**config.mk**
```make
export PLATFORM = asap7
export DESIGN_NAME = reg_bus_scan_reader_flat
export DESIGN_NICKNAME = d
export VERILOG_FILES = /design/src/rtl/reg_bus_scan_reader_if.sv /design/src/rtl/reg_bus_scan_reader.sv /design/src/flat_wrapper.sv
export SDC_FILE = /design/constraint.sdc
export NUM_CORES = 1
export LEC_CHECK = 0
export ABC_CLOCK_PERIOD_IN_PS = 250
export CAP_MARGIN = 20
export CORE_MARGIN = 1
export CORE_UTILIZATION = 40
export CORNER = TC
export CTS_BUF_LIST = BUFx2_ASAP7_75t_R
export DETAILED_ROUTE_END_ITERATION = 10
export DONT_BUFFER_PORTS = 1
export HOLD_SLACK_MARGIN = 3.0
export SLEW_MARGIN = 30
export SYNTH_ARGS = -nofsm -noshare
export SYNTH_HDL_FRONTEND = slang
export SYNTH_SLANG_ARGS = --single-unit
```
**constraint.sdc**
```tcl
# times in ps, capacitances in fF
create_clock -name Clock -period 250 [get_ports Clock]
set_clock_uncertainty 5 [all_clocks]
set_input_delay 37.5 -clock Clock [delete_from_list [all_inputs] [get_ports Clock]]
set_output_delay 37.5 -clock Clock [all_outputs]
set_load 1 [all_outputs]
```
**src/rtl/reg_bus_scan_reader_if.sv**
```systemverilog
`default_nettype none
// +-----------------------------------------------------------------------------+
// | Module   : reg_bus_scan_reader_if                                           |
// | Purpose  : Control, shared-bus and readback signals of the scan reader.     |
// | Revision : 1.0                                                              |
// +-----------------------------------------------------------------------------+
interface reg_bus_scan_reader_if #(
   parameter int NrOfBits = 32,
   parameter int NrOfRegs = 4
);
   localparam int IdxW = (NrOfRegs > 1) ? $clog2(NrOfRegs) : 1;

   logic                Tick;
   logic                start;
   logic                abort;
   logic [NrOfBits-1:0] bus_data;
   logic [NrOfRegs-1:0] cs;
   logic [NrOfBits-1:0] rd_data;
   logic [IdxW-1:0]     rd_index;
   logic                rd_valid;
   logic                done;
   logic                busy;

   modport master (
      input  Tick, start, abort, bus_data,
      output cs, rd_data, rd_index, rd_valid, done, busy
   );

   modport slave (
      output Tick, start, abort, bus_data,
      input  cs, rd_data, rd_index, rd_valid, done, busy
   );
endinterface
`default_nettype wire

```
**src/rtl/reg_bus_scan_reader.sv**
```systemverilog
`default_nettype none
// +-----------------------------------------------------------------------------+
// | Module   : reg_bus_scan_reader                                              |
// | Purpose  : Walks the active-low selects of a shared register bus, captures  |
// |            each register after a settle time. SCAN_TURNAROUND_EN inserts a  |
// |            one-Tick all-released gap between selects.                       |
// | Revision : 1.0                                                              |
// +-----------------------------------------------------------------------------+
module reg_bus_scan_reader #(
   parameter int NrOfBits     = 32,
   parameter int NrOfRegs     = 4,
   parameter int SettleCycles = 1
) (
   input wire                    Clock,
   input wire                    Reset,
   reg_bus_scan_reader_if.master bus
);
   localparam int IdxW = (NrOfRegs > 1) ? $clog2(NrOfRegs) : 1;
   localparam int CntW = (SettleCycles > 0) ? $clog2(SettleCycles + 1) : 1;
   localparam logic [CntW-1:0] CntInit = CntW'(SettleCycles);
   localparam logic [IdxW-1:0] IdxLast = IdxW'(NrOfRegs - 1);

`ifdef SCAN_TURNAROUND_EN
   typedef enum logic [1:0] {ST_IDLE = 2'd0, ST_SELECT = 2'd1, ST_TURN = 2'd2} state_t;
`else
   typedef enum logic [0:0] {ST_IDLE = 1'b0, ST_SELECT = 1'b1} state_t;
`endif

   state_t              state_q,    state_d;
   logic [CntW-1:0]     cnt_q,      cnt_d;
   logic [IdxW-1:0]     idx_q,      idx_d;
   logic [NrOfRegs-1:0] cs_q,       cs_d;
   logic [NrOfBits-1:0] rd_data_q,  rd_data_d;
   logic [IdxW-1:0]     rd_index_q, rd_index_d;
   logic                rd_valid_q, rd_valid_d;
   logic                done_q,     done_d;
   logic                busy_q,     busy_d;

   // Active-low one-cold select for register i.
   function automatic logic [NrOfRegs-1:0] sel_mask(input logic [IdxW-1:0] i);
      logic [NrOfRegs-1:0] m;
      for (int k = 0; k < NrOfRegs; k++) begin
         m[k] = (IdxW'(k) != i);
      end
      return m;
   endfunction

   always_comb begin
      state_d    = state_q;
      cnt_d      = cnt_q;
      idx_d      = idx_q;
      cs_d       = cs_q;
      rd_data_d  = rd_data_q;
      rd_index_d = rd_index_q;
      rd_valid_d = 1'b0;
      done_d     = 1'b0;
      busy_d     = busy_q;

      // Abort ignores Tick and beats a capture falling on the same edge.
      if (bus.abort) begin
         state_d = ST_IDLE;
         cs_d    = '1;
         busy_d  = 1'b0;
      end else if (bus.Tick) begin
         case (state_q)
            ST_IDLE: begin
               if (bus.start) begin
                  state_d = ST_SELECT;
                  idx_d   = '0;
                  cs_d    = sel_mask('0);
                  cnt_d   = CntInit;
                  busy_d  = 1'b1;
               end
            end
            ST_SELECT: begin
               if (cnt_q != '0) begin
                  cnt_d = cnt_q - CntW'(1);
               end else begin
                  rd_data_d  = bus.bus_data;
                  rd_index_d = idx_q;
                  rd_valid_d = 1'b1;
                  if (idx_q == IdxLast) begin
                     done_d  = 1'b1;
                     cs_d    = '1;
                     busy_d  = 1'b0;
                     state_d = ST_IDLE;
                  end else begin
                     idx_d = idx_q + IdxW'(1);
                     cnt_d = CntInit;
`ifdef SCAN_TURNAROUND_EN
                     cs_d    = '1;
                     state_d = ST_TURN;
`else
                     cs_d    = sel_mask(idx_q + IdxW'(1));
`endif
                  end
               end
            end
`ifdef SCAN_TURNAROUND_EN
            ST_TURN: begin
               // idx already advanced on the capture edge.
               cs_d    = sel_mask(idx_q);
               state_d = ST_SELECT;
            end
`endif
            default: state_d = ST_IDLE;
         endcase
      end
   end

   always_ff @(posedge Clock) begin
      if (Reset) begin
         state_q    <= ST_IDLE;
         cnt_q      <= '0;
         idx_q      <= '0;
         cs_q       <= '1;
         rd_data_q  <= '0;
         rd_index_q <= '0;
         rd_valid_q <= 1'b0;
         done_q     <= 1'b0;
         busy_q     <= 1'b0;
      end else begin
         state_q    <= state_d;
         cnt_q      <= cnt_d;
         idx_q      <= idx_d;
         cs_q       <= cs_d;
         rd_data_q  <= rd_data_d;
         rd_index_q <= rd_index_d;
         rd_valid_q <= rd_valid_d;
         done_q     <= done_d;
         busy_q     <= busy_d;
      end
   end

   assign bus.cs       = cs_q;
   assign bus.rd_data  = rd_data_q;
   assign bus.rd_index = rd_index_q;
   assign bus.rd_valid = rd_valid_q;
   assign bus.done     = done_q;
   assign bus.busy     = busy_q;
endmodule
`default_nettype wire
```
**src/flat_wrapper.sv**
```systemverilog
// flat-port wrapper written by rule: the top's interface ports become plain ports
module reg_bus_scan_reader_flat 
#(
   parameter int NrOfBits     = 32,
   parameter int NrOfRegs     = 4,
   parameter int SettleCycles = 1
)
  (Clock, Reset, bus_Tick, bus_start, bus_abort, bus_bus_data, bus_cs, bus_rd_data, bus_rd_index, bus_rd_valid, bus_done, bus_busy);
  reg_bus_scan_reader_if #(.NrOfBits(NrOfBits), .NrOfRegs(NrOfRegs)) bus_i ();
  input wire Clock;
  input wire Reset;
  input wire logic [$bits(bus_i.Tick)-1:0] bus_Tick;
  input wire logic [$bits(bus_i.start)-1:0] bus_start;
  input wire logic [$bits(bus_i.abort)-1:0] bus_abort;
  input wire logic [$bits(bus_i.bus_data)-1:0] bus_bus_data;
  output wire logic [$bits(bus_i.cs)-1:0] bus_cs;
  output wire logic [$bits(bus_i.rd_data)-1:0] bus_rd_data;
  output wire logic [$bits(bus_i.rd_index)-1:0] bus_rd_index;
  output wire logic [$bits(bus_i.rd_valid)-1:0] bus_rd_valid;
  output wire logic [$bits(bus_i.done)-1:0] bus_done;
  output wire logic [$bits(bus_i.busy)-1:0] bus_busy;
  assign bus_i.Tick = bus_Tick;
  assign bus_i.start = bus_start;
  assign bus_i.abort = bus_abort;
  assign bus_i.bus_data = bus_bus_data;
  assign bus_cs = bus_i.cs;
  assign bus_rd_data = bus_i.rd_data;
  assign bus_rd_index = bus_i.rd_index;
  assign bus_rd_valid = bus_i.rd_valid;
  assign bus_done = bus_i.done;
  assign bus_busy = bus_i.busy;
  reg_bus_scan_reader #(.NrOfBits(NrOfBits), .NrOfRegs(NrOfRegs), .SettleCycles(SettleCycles)) u_core (.Clock(Clock), .Reset(Reset), .bus(bus_i));
endmodule
```
**asap7_excerpts/config.mk**
```make
# Excerpt of asap7/config.mk
# A value set with ?= is a default, which the design's own settings replace.
export DONT_USE_CELLS          = *x1p*_ASAP7* *xp*_ASAP7*
export DONT_USE_CELLS          += SDF* ICG*
export IO_PLACER_H             ?= M4
export IO_PLACER_V             ?= M5
export PLACE_DENSITY ?= 0.60
export MIN_ROUTING_LAYER       ?= M2
export MIN_CLK_ROUTING_LAYER   ?= M4
export MAX_ROUTING_LAYER       ?= M7
```
**asap7_excerpts/tech.lef**
```lef
# Excerpt of asap7/lef/asap7_tech_1x_201209.lef
LAYER M2
  TYPE ROUTING ;
  DIRECTION HORIZONTAL ;
  WIDTH 0.018 ;
  PITCH 0.045 0.036 ;
END M2
LAYER M3
  TYPE ROUTING ;
  DIRECTION VERTICAL ;
  PITCH 0.036 ;
  WIDTH 0.018 ;
END M3
LAYER M4
  TYPE ROUTING ;
  DIRECTION HORIZONTAL ;
  PITCH 0.048 ;
  WIDTH 0.024 ;
END M4
LAYER M5
  TYPE ROUTING ;
  DIRECTION VERTICAL ;
  PITCH 0.048 ;
  WIDTH 0.024 ;
END M5
LAYER M6
  TYPE ROUTING ;
  DIRECTION HORIZONTAL ;
  PITCH 0.064 ;
  WIDTH 0.032 ;
END M6
LAYER M7
  TYPE ROUTING ;
  DIRECTION VERTICAL ;
  PITCH 0.064 ;
  WIDTH 0.032 ;
  TYPE ROUTING ;
  DIRECTION VERTICAL ;
END M7
# Excerpt of asap7/lef/asap7sc7p5t_28_R_1x_220121a.lef
SITE asap7sc7p5t
  CLASS CORE ;
  SIZE 0.054 BY 0.270 ;
END asap7sc7p5t
```
**asap7_excerpts/setRC.tcl**
```tcl
# Excerpt of asap7/setRC.tcl
# kohm/um and fF/um, for estimates until the routed wires are extracted.
set_layer_rc -layer M2 -resistance 4.62311E-02 -capacitance 1.84542E-01
set_layer_rc -layer M3 -resistance 3.63251E-02 -capacitance 1.53955E-01
set_layer_rc -layer M4 -resistance 2.03083E-02 -capacitance 1.89434E-01
set_layer_rc -layer M5 -resistance 1.93005E-02 -capacitance 1.71593E-01
set_layer_rc -layer M6 -resistance 1.18619E-02 -capacitance 1.76146E-01
set_layer_rc -layer M7 -resistance 1.25311E-02 -capacitance 1.47030E-01
set_wire_rc -signal -resistance 3.23151E-02 -capacitance 1.73323E-01
set_wire_rc -clock -resistance 5.13971E-02 -capacitance 1.44549E-01
```
**asap7_excerpts/cells.lib**
```liberty
/* Parts of the Liberty data used for synthesis and timing (excerpt, values as in the source).
   Cells: for some kinds of gate, the type with the most instances after synthesis of the first run.
   Some cells of the worst setup path after synthesis of the first run are included. Some of that
   path's arcs have their delay table, with only the index points near the path's slews and loads.
   Where several tables fit an arc's edges, the slowest sets its delay; tables that set no delay on
   this path are left out. The other tables are samples, cut to their first index points. All files
   have the units and conditions of the first. Everything else is left out. */
/* asap7/lib/NLDM/asap7sc7p5t_INVBUF_RVT_TT_nldm_220122.lib.gz */
library (asap7sc7p5t_INVBUF_RVT_TT_nldm_211120) {
  delay_model : table_lookup;
  capacitive_load_unit (1,ff);
  leakage_power_unit : "1pW";
  time_unit : "1ps";
  voltage_unit : "1V";
  nom_temperature : 25;
  nom_voltage : 0.7;
  operating_conditions (PVT_0P7V_25C) {
    process : 1;
    temperature : 25;
    voltage : 0.7;
  }
  lu_table_template (delay_template_7x7_x1) {
    variable_1 : input_net_transition;
    variable_2 : total_output_net_capacitance;
  }
  cell (BUFx6f_ASAP7_75t_R) {
    area : 0.1458;
    pin (Y) {
      direction : output;
      function : "A";
      timing () {
        related_pin : "A";
        timing_sense : positive_unate;
        timing_type : combinational;
        cell_fall (delay_template_7x7_x1) {
          index_1 ("5, 10, 20");
          index_2 ("2.88, 5.76, 11.52");
          values ( \
            "15.8558, 18.1043, 21.8641", \
            "17.6858, 19.9362, 23.7036", \
            "21.2604, 23.4789, 27.2467" \
          );
        }
      }
    }
    pin (A) {
      direction : input;
      capacitance : 1.20287;
      rise_capacitance : 1.20169;
      fall_capacitance : 1.20287;
    }
  }
  cell (INVx1_ASAP7_75t_R) {
    area : 0.04374;
    leakage_power () {
      value : 51.1588;
    }
    pin (Y) {
      direction : output;
      function : "!A";
    }
    pin (A) {
      direction : input;
      capacitance : 0.619928;
      rise_capacitance : 0.619928;
      fall_capacitance : 0.619647;
    }
  }
}
/* asap7/lib/NLDM/asap7sc7p5t_OA_RVT_TT_nldm_211120.lib.gz */
library (asap7sc7p5t_OA_RVT_TT_nldm_211120) {
  lu_table_template (delay_template_7x7_x1) {
    variable_1 : input_net_transition;
    variable_2 : total_output_net_capacitance;
  }
  power_lut_template (power_template_7x7_x1) {
    variable_1 : input_transition_time;
    variable_2 : total_output_net_capacitance;
  }
  cell (OA211x2_ASAP7_75t_R) {
    area : 0.11664;
    leakage_power () {
      value : 158.446;
    }
    pin (Y) {
      direction : output;
      function : "(A1 * B * C) + (A2 * B * C)";
      timing () {
        related_pin : "B";
        timing_sense : positive_unate;
        timing_type : combinational;
        when : "(A1 * A2 * C)";
        cell_fall (delay_template_7x7_x1) {
          index_1 ("5, 10");
          index_2 ("1.44, 2.88, 5.76");
          values ( \
            "35.09, 39.0991, 45.5272", \
            "36.8354, 40.8781, 47.2683" \
          );
        }
      }
      internal_power () {
        related_pin : "C";
        when : "(!A1 * A2 * B)";
        rise_power (power_template_7x7_x1) {
          index_1 ("5, 10, 20");
          index_2 ("1.44, 2.88, 5.76");
          values ( \
            "0.182451, 0.188444, 0.196101", \
            "0.18054, 0.186668, 0.194851", \
            "0.179179, 0.184837, 0.192528" \
          );
        }
      }
    }
    pin (A1) {
      direction : input;
      capacitance : 0.488092;
      rise_capacitance : 0.483123;
      fall_capacitance : 0.488092;
    }
    pin (A2) {
      direction : input;
      capacitance : 0.516908;
      rise_capacitance : 0.516651;
      fall_capacitance : 0.516908;
    }
    pin (B) {
      direction : input;
      capacitance : 0.393812;
      rise_capacitance : 0.393812;
      fall_capacitance : 0.387549;
    }
    pin (C) {
      direction : input;
      capacitance : 0.404454;
      rise_capacitance : 0.404454;
      fall_capacitance : 0.395856;
    }
  }
}
/* asap7/lib/NLDM/asap7sc7p5t_SEQ_RVT_TT_nldm_220123.lib */
library (asap7sc7p5t_SEQ_RVT_TT_nldm_220123) {
  lu_table_template (delay_template_7x7) {
    variable_1 : input_net_transition;
    variable_2 : total_output_net_capacitance;
  }
  power_lut_template (passive_power_template_7x1) {
    variable_1 : input_transition_time;
  }
  cell (DFFHQNx1_ASAP7_75t_R) {
    area : 0.2916;
    leakage_power () {
      value : 229.737;
    }
    pin (QN) {
      direction : output;
      function : "IQN";
      timing () {
        related_pin : "CLK";
        timing_sense : non_unate;
        timing_type : rising_edge;
        cell_rise (delay_template_7x7) {
          index_1 ("5, 10");
          index_2 ("2.88, 5.76");
          values ( \
            "59.6949, 73.0025", \
            "61.4278, 74.7336" \
          );
        }
      }
    }
    pin (CLK) {
      direction : input;
      capacitance : 0.474736;
      rise_capacitance : 0.474467;
      fall_capacitance : 0.474736;
      internal_power () {
        when : "(!D * !QN)";
        fall_power (passive_power_template_7x1) {
          index_1 ("5, 10, 20");
          values ( \
            "0.573837, 0.570405, 0.564506" \
          );
        }
      }
    }
    pin (D) {
      direction : input;
      capacitance : 0.558822;
      rise_capacitance : 0.558822;
      fall_capacitance : 0.555706;
    }
    ff (IQN,IQNN) {
      clocked_on : "CLK";
      next_state : "!D";
    }
  }
}
/* asap7/lib/NLDM/asap7sc7p5t_SIMPLE_RVT_TT_nldm_211120.lib.gz */
library (asap7sc7p5t_SIMPLE_RVT_TT_nldm_211120) {
  lu_table_template (delay_template_7x7_x1) {
    variable_1 : input_net_transition;
    variable_2 : total_output_net_capacitance;
  }
  cell (NAND2x2_ASAP7_75t_R) {
    area : 0.1458;
    pin (Y) {
      direction : output;
      function : "(!A) + (!B)";
      timing () {
        related_pin : "B";
        timing_sense : negative_unate;
        timing_type : combinational;
        cell_fall (delay_template_7x7_x1) {
          index_1 ("20, 40, 80");
          index_2 ("1.44, 2.88, 5.76");
          values ( \
            "10.3667, 13.2746, 17.8812", \
            "13.0418, 17.0663, 23.338", \
            "16.1875, 21.5632, 30.1308" \
          );
        }
      }
    }
    pin (A) {
      direction : input;
      capacitance : 1.92205;
      rise_capacitance : 1.92205;
      fall_capacitance : 1.84754;
    }
    pin (B) {
      direction : input;
      capacitance : 2.03952;
      rise_capacitance : 2.03814;
      fall_capacitance : 2.03952;
    }
  }
  cell (OR2x2_ASAP7_75t_R) {
    area : 0.08748;
    pin (Y) {
      direction : output;
      function : "(A) + (B)";
      timing () {
        related_pin : "B";
        timing_sense : positive_unate;
        timing_type : combinational;
        cell_fall (delay_template_7x7_x1) {
          index_1 ("10, 20");
          index_2 ("1.44, 2.88");
          values ( \
            "24.0987, 27.5225", \
            "27.3217, 30.7461" \
          );
        }
      }
    }
    pin (A) {
      direction : input;
      capacitance : 0.506717;
      rise_capacitance : 0.495458;
      fall_capacitance : 0.506717;
    }
    pin (B) {
      direction : input;
      capacitance : 0.520764;
      rise_capacitance : 0.520764;
      fall_capacitance : 0.519559;
    }
  }
  cell (OR3x1_ASAP7_75t_R) {
    area : 0.08748;
    pin (Y) {
      direction : output;
      function : "(A) + (B) + (C)";
      timing () {
        related_pin : "C";
        timing_sense : positive_unate;
        timing_type : combinational;
        cell_fall (delay_template_7x7_x1) {
          index_1 ("20, 40, 80");
          index_2 ("0.72, 1.44, 2.88");
          values ( \
            "31.1625, 34.7543, 40.6799", \
            "34.8504, 38.4776, 44.4442", \
            "40.131, 43.9123, 50.0861" \
          );
        }
      }
    }
    pin (A) {
      direction : input;
      capacitance : 0.591509;
      rise_capacitance : 0.591509;
      fall_capacitance : 0.589412;
    }
    pin (B) {
      direction : input;
      capacitance : 0.553062;
      rise_capacitance : 0.541743;
      fall_capacitance : 0.553062;
    }
    pin (C) {
      direction : input;
      capacitance : 0.553348;
      rise_capacitance : 0.540973;
      fall_capacitance : 0.553348;
    }
  }
}
```
* Cells and area after synthesis of the first run, for the excerpt's cell types
** Cells by type
- INVx1 :: count 50, area of all instances 2.187 sq um
- DFFHQNx1 :: count 45, area of all instances 13.122 sq um
- OA211x2 :: count 36, area of all instances 4.199 sq um
- OR2x2 :: count 33, area of all instances 2.887 sq um
- BUFx6f :: count 4, area of all instances 0.583 sq um
- OR3x1 :: count 3, area of all instances 0.262 sq um
- NAND2x2 :: count 1, area of all instances 0.146 sq um
- other types (15) :: count 42, area of all instances 3.966 sq um
- total :: count 214, area of all instances 27.352 sq um

* Cell delays on the worst setup path before layout of the first run
OpenSTA, ideal clock, no wires.
** Launch
- Path kind :: flip-flop to flip-flop
- Launch clock arrival :: 0.0 ps
** Arc by arc
- DFFHQNx1 :: arc CLK to QN, edge in and out rise to rise, input transition 0.0 ps, fanout 7, output load 5.39 fF, arc delay 69.5 ps, arrival at the output 69.5 ps
- NAND2x2 :: arc B to Y, edge in and out rise to fall, input transition 57.7 ps, fanout 4, output load 2.17 fF, arc delay 16.8 ps, arrival at the output 86.3 ps
- OR3x1 :: arc C to Y, edge in and out fall to fall, input transition 20.2 ps, fanout 1, output load 1.20 fF, arc delay 33.6 ps, arrival at the output 119.9 ps
- BUFx6f :: arc A to Y, edge in and out fall to fall, input transition 15.2 ps, fanout 9, output load 6.73 fF, arc delay 22.4 ps, arrival at the output 142.4 ps
- BUFx6f :: arc A to Y, edge in and out fall to fall, input transition 12.4 ps, fanout 10, output load 6.13 fF, arc delay 21.0 ps, arrival at the output 163.4 ps
- OR2x2 :: arc B to Y, edge in and out fall to fall, input transition 11.7 ps, fanout 1, output load 0.39 fF, arc delay 22.1 ps, arrival at the output 185.5 ps
- OA211x2 :: arc B to Y, edge in and out fall to fall, input transition 7.7 ps, fanout 1, output load 0.56 fF, arc delay 33.6 ps, arrival at the output 219.1 ps
** At the end point
- Data arrival time :: 219.1 ps
- Data required time :: 238.2 ps
- Slack :: 19.1 ps

==> metrics.md, run 1 <==
| Metric | Value |
|---|---|
| M4 wire len | `65 um` |
| Hold Fails Final Rpt | `0` |
| Hold_ws | `6.80 ps` |
| Clk slew on worst S/H paths | `40 ps` |
| Critical Path AT | `272 ps` |
| Rows | `30` |
| GRT M3 Usage | `8.99%` |
| Drt total wl | `513 um` |
| Least-Margin Pin Slew | `99.3 ps` |
| Synth area leader | `DFFHQNx1` |
| Worst Path Buf+Inv | `3` |
| Synthesized area per cell | `0.128 sq um` |
| Num CTS Buffers | `5` |
| Hold Crit Class | `input pin to register` |
| Mapped Cells | `214` |
| DRT Pass-1 Iters | `4` |
| M4 Use GR | `3.63%` |
| Layout Nets | `273` |
| M2 Routed Length | `197 um` |
| CP top delay family | `flip-flops` |
| All-Layer GR Usage | `5.71%` |
| Power Density | `11100 nW/um^2` |
| Iteration-0 DRC Markers | `40` |
| Overflow after GRT | `0` |
| Crit Path Category | `register to register` |
| Post-DP HPWL | `360 um` |
| Pin count of the biggest net entering global routing | `37` |
| Status | `finished, final reports clean` |
| Post-synth top area share | `48.0%` |
| Via count | `1824` |
| Setup crit end kind | `register` |
| Setup crit start kind | `register` |
| Worst EP required | `289 ps` |
| Final period util | `93.4%` |
| Final Wtd Congestion | `0.520` |
| Xor-xnor portion of the synthesized cell area | `0%` |
| Total negative setup slack | `0 ps` |
| Adder-Cell Fraction of Synth Area | `0%` |
| Top post-synthesis cells by area | `DFFHQNx1 (48%), OA211x2 (15%), OR2x2 (11%)` |
| Finished Core Util | `46.2%` |
| H-tree levels | `2` |
| Starting Density | `41.1%` |
| Worst R2R Path Depth | `6` |
| M3 wire length | `203 um` |
| Average wire per standard cell | `1.73 um` |
| Max clock buf depth | `2` |
| Area fraction in compound gates after synthesis | `20.7%` |
| Max incr delay on CP | `75 ps` |
| Share of layout cells above drive strength 1 | `46.8%` |
| Crit path cell chain | `INVx1, BUFx3, OA211x2, OR3x1, BUFx2, OAI21x1` |
| Core area | `66.5 sq um` |
| Worst-skew pair later-pin latency | `54 ps` |
| Levels on crit path | `6` |
| Overall die height | `10.3 um` |
| Peak VDD IR | `2840 uV` |
| Post-route ant nets | `0` |
| Via-to-Cell Ratio | `6.14` |
| Synth async-reset ratio | `0%` |
| M2 Resource Use GR | `12.4%` |
| Post-synthesis simple-gate area fraction | `18.9%` |
| Antenna cells | `0` |
| Die ar. | `105 sq um` |
| Yosys cell types | `22` |
| Area added between synthesis and finish | `12.2%` |
| Root Driver | `BUFx2` |
| Global-route wire length before repair | `782 um` |
| Number of synthesized register bits | `45` |
| Largest family of logic cells by synthesized area | `compound AO/OA/AOI/OAI gates` |
| Synth warn | `1` |
| Hold depth | `3` |
| Maxcap violations | `0` |
| Crit path max fanout | `6` |
| PortBufs | `0` |
| Most used routing layer | `M2` |
| Die span in x | `10.3 um` |
| Mapped Nets | `251` |
| Slowest library cell on the worst path | `DFFHQNx1` |
| Synthesized area | `27.4 sq um` |
| Commonest cells post-synth | `INVx1 (50), DFFHQNx1 (45), OA211x2 (36)` |
| Setup slack after layout | `16.5 ps` |
| Max_slew headroom | `69.0%` |
| CTS tree | `built` |
| Post-CTS sizing | `0` |
| Post-synthesis sequential area ratio | `48.0%` |
| Max-slew violations | `0` |
| Most frequent cell after synthesis | `INVx1` |
| Final-report setup violation count | `0` |
| Static Leak | `29.6 nW` |
| Top Ports | `78` |
| DRC violations left | `0` |
| DP Worst Slack | `23.6 ps` |
| Max frequency | `4280 MHz` |
| Clock Sinks | `45` |
| Vias in the first global route | `1618` |
| Min cycle time layout | `233 ps` |
| Top FF cell, synth | `DFFHQNx1` |
| RSZ-0062 raised after global routing | `false` |
-- worst min-delay path, cell delays in order --
cell and delay, ps:
BUFx2 19, AOI211x1 11, AO21x1 18
-- where the power goes --
group / internal [W] / leakage [nW] / switching, W
registers: 0.000216 / 9.85 / 0.00000157
clock network: 0.0000253 / 0.571 / 0.0000707
logic: 0.0000129 / 19.2 / 0.0000136
-- what timing repair did --
action / CTS / global route
hold buffers: 7 / 14
setup buffers: 0 / 0
endpoints found under the hold margin: 11 / 14
-- routing by layer --
| metal | vias to the layer above | part of all wire, % |
|---|---|---|
| M3 | 146 | 40 |
| M7 | - | 0 |
| M2 | 893 | 38 |
| M4 | 49 | 13 |
| M6 | 0 | 0 |
| M1 | 736 | - |
| M5 | 0 | 9.2 |
-- final timing paths --
check	startpoint	slack (ps)	to
hold reg to reg	u_core.bus.cs[0]	57	u_core.bus.cs[0]
hold / removal	Reset	7	u_core.idx_q[1]
setup / recovery	u_core.state_q	17	u_core.cnt_q
setup reg to reg	u_core.state_q	17	u_core.cnt_q
-- kinds of logic (layout without fill, tap and decap cells) --
kind of cell | Yosys count | in the layout
flops | 45 | 45
compound gates | 51 | 51
simple gates | 56 | 56
buf+inv | 62 | 85
-- final cells by class --
cell class	instances	area, sq um
clock buffer	5	0.365
clock inverter	3	0.219
fill	354	35.8
inverter	50	2.19
multi-input combinational	107	10.8
sequential	45	13.1
tap	60	1.75
timing repair buffer	27	2.23
-- metrics by stage --
step / cells / cell area [sq um] / total power [W]
global placement: 268 / 28.6 / 0.000248
finish: 297 / 30.7 / 0.000340
CTS: 283 / 29.7 / 0.000341
detailed placement: 268 / 28.6 / 0.000248
floorplan: 214 / 27.4 / 0.000246
global route: 297 / 30.7 / 0.000350
-- cells in the final DEF, fill, tap and decap left out --
cell type	count
AND4x1	2
NOR2x1	2
AND4x2	1
AO21x1	11
OR4x2	1
NAND2x1	5
BUFx2	26
OR2x2	33
OA211x2	36
INVx2	2
OA21x2	2
BUFx3	3
NAND2x2	1
AOI211x1	1
AND5x1	1
AND3x1	2
AND2x2	2
OAI21x1	1
INVx1	50
OR3x1	3
BUFx6f	3
INVx5	1
OR5x1	3
DFFHQNx1	45
-- registers in the layout, indices dropped and copies added (netlist names) --
signal               flops
u_core.bus.rd_data      32
u_core.bus.cs            4
u_core.bus.rd_index      2
u_core.idx_q             2
u_core.bus.busy          1
u_core.bus.done          1
u_core.bus.rd_valid      1
u_core.cnt_q             1
u_core.state_q           1
No activity file was read; power rests on OpenSTA's default activity.
==> inputs of run 2 (changes only) <==
Settings changed: ABC_CLOCK_PERIOD_IN_PS 250 to 265, SETUP_SLACK_MARGIN from default to 40.0.
Clock period 250 ps to 265 ps, I/O delays scaled along.
==> run 2 against run 1 <==
Cell area decreased by 2.9%. Power is 6.9% lower. Wire length is the same. Fmax is 3.3% higher. Clock power shrank 6.9%. Die area stayed put. First-iteration DRC count increased by 2.5%. Worst setup slack improved by 22 ps. Critical path depth is 1 lower. Sequential share of layout area increased by 1.3 points. Register-to-register slack gained 22 ps. Combinational power down 18%. Critical path type unchanged. Largest power group unchanged. Highest routed layer unchanged.
==> metrics.md, run 2 (same netlist as run 1, synthesis figures left out) <==
| Metric | Value |
|---|---|
| Status | `finished, final reports clean` |
| R2r startpoint | `u_core.state_q` |
| Post-route ant nets | `0 (unchanged)` |
| Crit. Startpoint | `u_core.state_q` |
| Setup crit end kind | `register` |
| Global-route wire length before repair | `810 um (+3.6%)` |
| Num CTS Buffers | `5 (unchanged)` |
| Die span in x | `10.3 um (unchanged)` |
| PortBufs | `0 (unchanged)` |
| Clock Sinks | `45 (unchanged)` |
| Starting Density | `41.1% (unchanged)` |
| Hold Fails Final Rpt | `0 (unchanged)` |
| Max frequency | `4420 MHz (+3.3%)` |
| Via count | `1775 (-2.7%)` |
| Critical Path AT | `276 ps (+3 ps)` |
| CTS tree | `built` |
| Rows | `30 (unchanged)` |
| Setup slack after layout | `38.9 ps (+22.4 ps)` |
| Overflow after GRT | `0 (unchanged)` |
| Via-to-Cell Ratio | `6.27 (+2.1%)` |
| Final period util | `85.3% (-8.1 points)` |
| DP Worst Slack | `33.8 ps (+10.2 ps)` |
| H-tree levels | `2 (unchanged)` |
| Max_slew headroom | `79.7% (+11 points)` |
| All-Layer GR Usage | `5.91% (+0.19 points)` |
| Share of layout cells above drive strength 1 | `44.4% (-2.4 points)` |
| Min cycle time layout | `226 ps (-7.42 ps)` |
| Final Non-Filler Cells | `283 (-4.7%)` |
| Worst reg-to-reg setup slack | `39 ps (+22 ps)` |
| Total negative setup slack | `0 ps (unchanged)` |
| Crit path max fanout | `36 (+30)` |
| DRT Pass-1 Iters | `3 (-1)` |
| Worst r2r dst | `u_core.bus.rd_data[22]` |
| Worst-skew pair later-pin latency | `54 ps (about the same)` |
| DRC violations left | `0 (unchanged)` |
| Slowest library cell on the worst path | `DFFHQNx1` |
| Least-Margin Pin Slew | `64.9 ps (-34.4 ps)` |
| M4 wire len | `51 um (-22%)` |
| Antenna cells | `0 (unchanged)` |
| Hold Crit Class | `input pin to register` |
| Setup crit start kind | `register` |
| Final-report setup violation count | `0 (unchanged)` |
| Placed Instance Area | `28.4 sq um (-0.77%)` |
| Max clock buf depth | `2 (unchanged)` |
| Peak VDD IR | `2540 uV (-11%)` |
| Top Ports | `78 (unchanged)` |
| Final Wtd Congestion | `0.505 (-2.9%)` |
| Static Leak | `29.2 nW (-1.3%)` |
| # placed instances | `266 (-0.75%)` |
| Area added between synthesis and finish | `9.01%` |
| Root Driver | `BUFx2` |
| Clk slew on worst S/H paths | `38 ps (-2 ps)` |
| M3 wire length | `218 um (+7.4%)` |
| Vias in the first global route | `1729 (+6.9%)` |
| Core area | `66.5 sq um (unchanged)` |
| Worst Path Buf+Inv | `2 (-1)` |
| Iteration-0 DRC Markers | `41 (+2.5%)` |
| RSZ-0062 raised after global routing | `true` |
| Max FFs per register | `32 (unchanged)` |
| Worst EP required | `315 ps (+26 ps)` |
| Max incr delay on CP | `68 ps (-7 ps)` |
| Fin area | `29.8 sq um (-2.9%)` |
| Die ar. | `105 sq um (unchanged)` |
| Worst R2R Path Depth | `5 (-1)` |
| Crit path cell chain | `BUFx3, OR3x1, BUFx10, OR2x2, OA211x2` |
| Average wire per standard cell | `1.81 um (+4.9%)` |
| M2 Routed Length | `201 um (+2.0%)` |
| Maxcap violations | `0 (unchanged)` |
| Pin count of the biggest net entering global routing | `37 (unchanged)` |
| Levels on crit path | `5 (-1)` |
| Crit path capture | `u_core.bus.rd_data[22]` |
| Crit Path Category | `register to register` |
| Post-DP HPWL | `356 um (-1.0%)` |
| Commonest cells after routing, fill and taps aside | `INVx1 (49), DFFHQNx1 (44), OA211x2 (36)` |
| CP top delay family | `flip-flops` |
| Layout Nets | `259 (-5.1%)` |
| Drt total wl | `513 um (unchanged)` |
| Overall die height | `10.3 um (unchanged)` |
| Power Density | `10600 nW/um^2 (-4.2%)` |
| Commonest non-fill, non-tap cell in the layout | `INVx1` |
| Max-slew violations | `0 (unchanged)` |
## run 2: tightest hold or removal path, stage by stage
cell,delay [ps]
BUFx2,19
OR3x1,19
OAI21x1,8
## run 2: worst min path at each step
stage                               end  slack (ps)  cells after the start      start
CTS                        u_core.cnt_q           4                      3   bus_Tick
global route               u_core.cnt_q           4                      3  bus_start
global placement    u_core.bus.rd_valid          40                      1   bus_Tick
finish                     u_core.cnt_q           7                      3      Reset
floorplan                  u_core.cnt_q          41                      2      Reset
detailed placement  u_core.bus.rd_valid          39                      1   bus_Tick
## run 2: repair_timing
| action | 4_1_cts | 5_1_grt |
|---|---|---|
| gates resized for setup | 1 | 4 |
| hold endpoints to repair | 11 | 1 |
| endpoints found under the setup margin | 32 | 32 |
| hold buffers | 5 | 1 |
| setup buffers | 3 | 0 |
| pin swaps | 0 | 4 |
| gates cloned | 0 | 0 |
## run 2: layout make-up
| type | count | area (sq um) |
|---|---|---|
| Clock inverter | 2 | 0.131 |
| Timing Repair Buffer | 13 | 1.34 |
| Multi-Input combinational cell | 107 | 10.8 |
| Fill cell | 340 | 36.7 |
| Clock buffer | 6 | 0.437 |
| Tap cell | 60 | 1.75 |
| Sequential cell | 45 | 13.1 |
| Inverter | 50 | 2.20 |
## run 2: where the power goes
part / internal [W] / switching (W)
registers: 0.000204 / 0.00000149
clock network: 0.0000256 / 0.0000638
logic: 0.00000975 / 0.0000120
total: 0.000239 / 0.0000773
## run 2: stage by stage
stage	power (W)	hold WS, ps	utilization [%]
floorplan	0.000232	41.3	-
global placement	0.000233	39.7	42.7
detailed placement	0.000233	38.7	42.7
CTS	0.000318	3.67	44.5
global route	0.000327	3.96	44.8
finish	0.000317	6.62	44.8
## run 2: metal layers
layer | part of all wire [%] | GRT usage (%)
M7 | 0 | 0
M6 | 0 | 0
M5 | 8.0 | 2.88
M4 | 9.9 | 3.14
M3 | 42 | 10.7
M2 | 39 | 12.5
==> inputs of run 3 (changes only) <==
Settings changed: CORE_ASPECT_RATIO from default to 0.6, SETUP_SLACK_MARGIN 40.0 to 10.0.
==> run 3 against run 2 <==
Die area up 1.0%. Utilization down 0.77 points. Critical path depth down 1. Largest power group unchanged. Largest cell class unchanged. Power down 3.4%. Combinational power down 2%. Via count down 2.0%. Worst setup slack worse by 19 ps. Sequential power about the same. Non-clock buffer count up 1. Clock-buffer cell count down 1. Clock power down 12%.
==> metrics.md, run 3 (same netlist as run 1, synthesis figures left out) <==
| Metric | Value |
|---|---|
| Power Density | `10500 nW/um^2 (-1.1%)` |
| Commonest non-fill, non-tap cell in the layout | `INVx1` |
| CTS tree | `built` |
| Worst EP required | `312 ps (-3 ps)` |
| Final Wtd Congestion | `0.538 (+6.6%)` |
| Total negative setup slack | `0 ps (unchanged)` |
| Hold Crit Class | `input pin to register` |
| Worst R2R Path Depth | `4 (-1)` |
| CTS Hold Buffers Added | `5 (unchanged)` |
| Vias in the first global route | `1665 (-3.7%)` |
| Rows | `23 (-23%)` |
| Num CTS Buffers | `5 (unchanged)` |
| Critical Path AT | `292 ps (+16 ps)` |
| Least-Margin Pin Slew | `88.1 ps (+23.2 ps)` |
| M2 Resource Use GR | `15.3% (+2.8 points)` |
| Die span in x | `12.7 um (+23%)` |
| Final period util | `92.4% (+7.1 points)` |
| Pin count of the biggest net entering global routing | `37 (unchanged)` |
| R2r startpoint | `u_core.state_q` |
| # placed instances | `254 (-4.5%)` |
| Maxcap violations | `0 (unchanged)` |
| Post-DP HPWL | `384 um (+7.8%)` |
| Max clock buf depth | `2 (unchanged)` |
| Clk slew on worst S/H paths | `36 ps (-3 ps)` |
| Finished Core Util | `44.1% (-0.77 points)` |
| Worst reg-to-reg setup slack | `20 ps (-19 ps)` |
| All-Layer GR Usage | `6.06% (+0.15 points)` |
| Peak VDD IR | `4180 uV (+65%)` |
| DRT Pass-1 Iters | `3 (unchanged)` |
| Via-to-Cell Ratio | `6.49 (+3.5%)` |
| Root Driver | `BUFx2` |
| Setup bufs post-CTS | `0 (-3)` |
| Overall die height | `8.41 um (-18%)` |
| Antenna cells | `0 (unchanged)` |
| DRC violations left | `0 (unchanged)` |
| Static Leak | `28.3 nW (-3.1%)` |
| M4 Use GR | `4.42% (+1.3 points)` |
| Iteration-0 DRC Markers | `36 (-12%)` |
| Status | `finished, final reports clean` |
| H-tree levels | `2 (unchanged)` |
| Crit path max fanout | `36 (unchanged)` |
| RSZ-0062 raised after global routing | `false` |
| Seq. cell area | `13.1 sq um (-0.11%)` |
| Hold depth | `3 (unchanged)` |
| Share of layout cells above drive strength 1 | `43.2% (-1.2 points)` |
| Most used routing layer | `M2` |
| Clock Sinks | `45 (unchanged)` |
| Hold Fails Final Rpt | `0 (unchanged)` |
| Setup crit end kind | `register` |
| Drt total wl | `533 um (+3.9%)` |
| Core area | `66.1 sq um (-0.64%)` |
| Area added between synthesis and finish | `6.45%` |
| Max-slew violations | `0 (unchanged)` |
| Die ar. | `107 sq um (+1.0%)` |
| Worst r2r dst | `u_core.bus.rd_data[8]` |
| WHS Endpoint | `u_core.cnt_q` |
| Max_slew headroom | `72.5% (-7.3 points)` |
| Final-report setup violation count | `0 (unchanged)` |
| Overflow after GRT | `0 (unchanged)` |
| Crit Path Category | `register to register` |
| Top Ports | `78 (unchanged)` |
| Post-CTS sizing | `0 (-1)` |
| GRT M3 Usage | `8.54% (-2.1 points)` |
| Max frequency | `4080 MHz (-7.7%)` |
| Multi-input logic area | `10.8 sq um (unchanged)` |
| # fillers | `329 (-3.2%)` |
| PortBufs | `0 (unchanged)` |
| Post-route ant nets | `0 (unchanged)` |
| Worst-skew pair later-pin latency | `52 ps (about the same)` |
| HP Start | `bus_Tick` |
| Global-route wire length before repair | `819 um (+1.1%)` |
| Via count | `1740 (-2.0%)` |
| Final Non-Filler Cells | `268 (-5.3%)` |
| Starting Density | `41.4% (+0.26 points)` |
| Min cycle time layout | `245 ps (+18.9 ps)` |
| Setup crit start kind | `register` |
| Average wire per standard cell | `1.99 um (+9.7%)` |
| Max FFs per register | `32 (unchanged)` |
| Layout Nets | `260 (+0.39%)` |
| Commonest cells after routing, fill and taps aside | `INVx1 (50), DFFHQNx1 (45), OA211x2 (36)` |
run 3: worst max-delay path, stage by stage, from the launching register on:
cell	delay [ps]
DFFHQNx1	84
OR3x1	42
BUFx6f	27
OR2x2	35
OA211x2	35
run 3: final cells by class:
type                    count  area share [%]
well taps                  46            4.61
clock buffers               5            1.25
flip-flops and latches     45            45.1
inverters                  50            7.51
repair buffers             14            4.21
multi-input cells         107            37.2
clock inverters             1           0.200
run 3: per-stage QoR:
| stage | power, W | setup WS, ps | hold slack [ps] | instance area [sq um] |
|---|---|---|---|---|
| 5_1_grt | 0.000317 | 18.6 | 4.03 | 29.1 |
| 2_1_floorplan | 0.000232 | 34.1 | 45.0 | 27.4 |
| 6_report | 0.000306 | 20.0 | 7.83 | 29.1 |
| 4_1_cts | 0.000309 | 29.5 | 3.41 | 28.9 |
| 3_5_place_dp | 0.000233 | 30.3 | 40.0 | 28.1 |
| 3_3_place_gp | 0.000233 | 34.4 | 40.7 | 28.1 |
run 3: metal layers:
| metal | up-vias | part of all wire, % | wire length [um] |
|---|---|---|---|
| M7 | - | 0 | 0 |
| M6 | 0 | 0 | 0 |
| M5 | 0 | 5.8 | 31 |
| M4 | 41 | 16 | 84 |
| M3 | 141 | 34 | 181 |
| M2 | 850 | 44 | 235 |
| M1 | 708 | - | - |
run 3: how the worst max path moves through the flow:
stage                   start  slack [ps]  depth (start not counted)                     to
3_5_place_dp   u_core.state_q          30                          5        u_core.idx_q[0]
4_1_cts        u_core.state_q          29                          5        u_core.idx_q[0]
5_1_grt        u_core.state_q          19                          4  u_core.bus.rd_data[3]
2_1_floorplan    u_core.cnt_q          34                          6  u_core.bus.rd_data[4]
6_report       u_core.state_q          20                          4  u_core.bus.rd_data[8]
3_3_place_gp   u_core.state_q          34                          5        u_core.idx_q[0]
run 3: power breakdown:
group          switching, W  leakage, nW  total [W]  internal, W
Combinational     0.0000117         18.0  0.0000214   0.00000963
Clock             0.0000584        0.392  0.0000790    0.0000205
Sequential       0.00000164         9.85   0.000206     0.000204
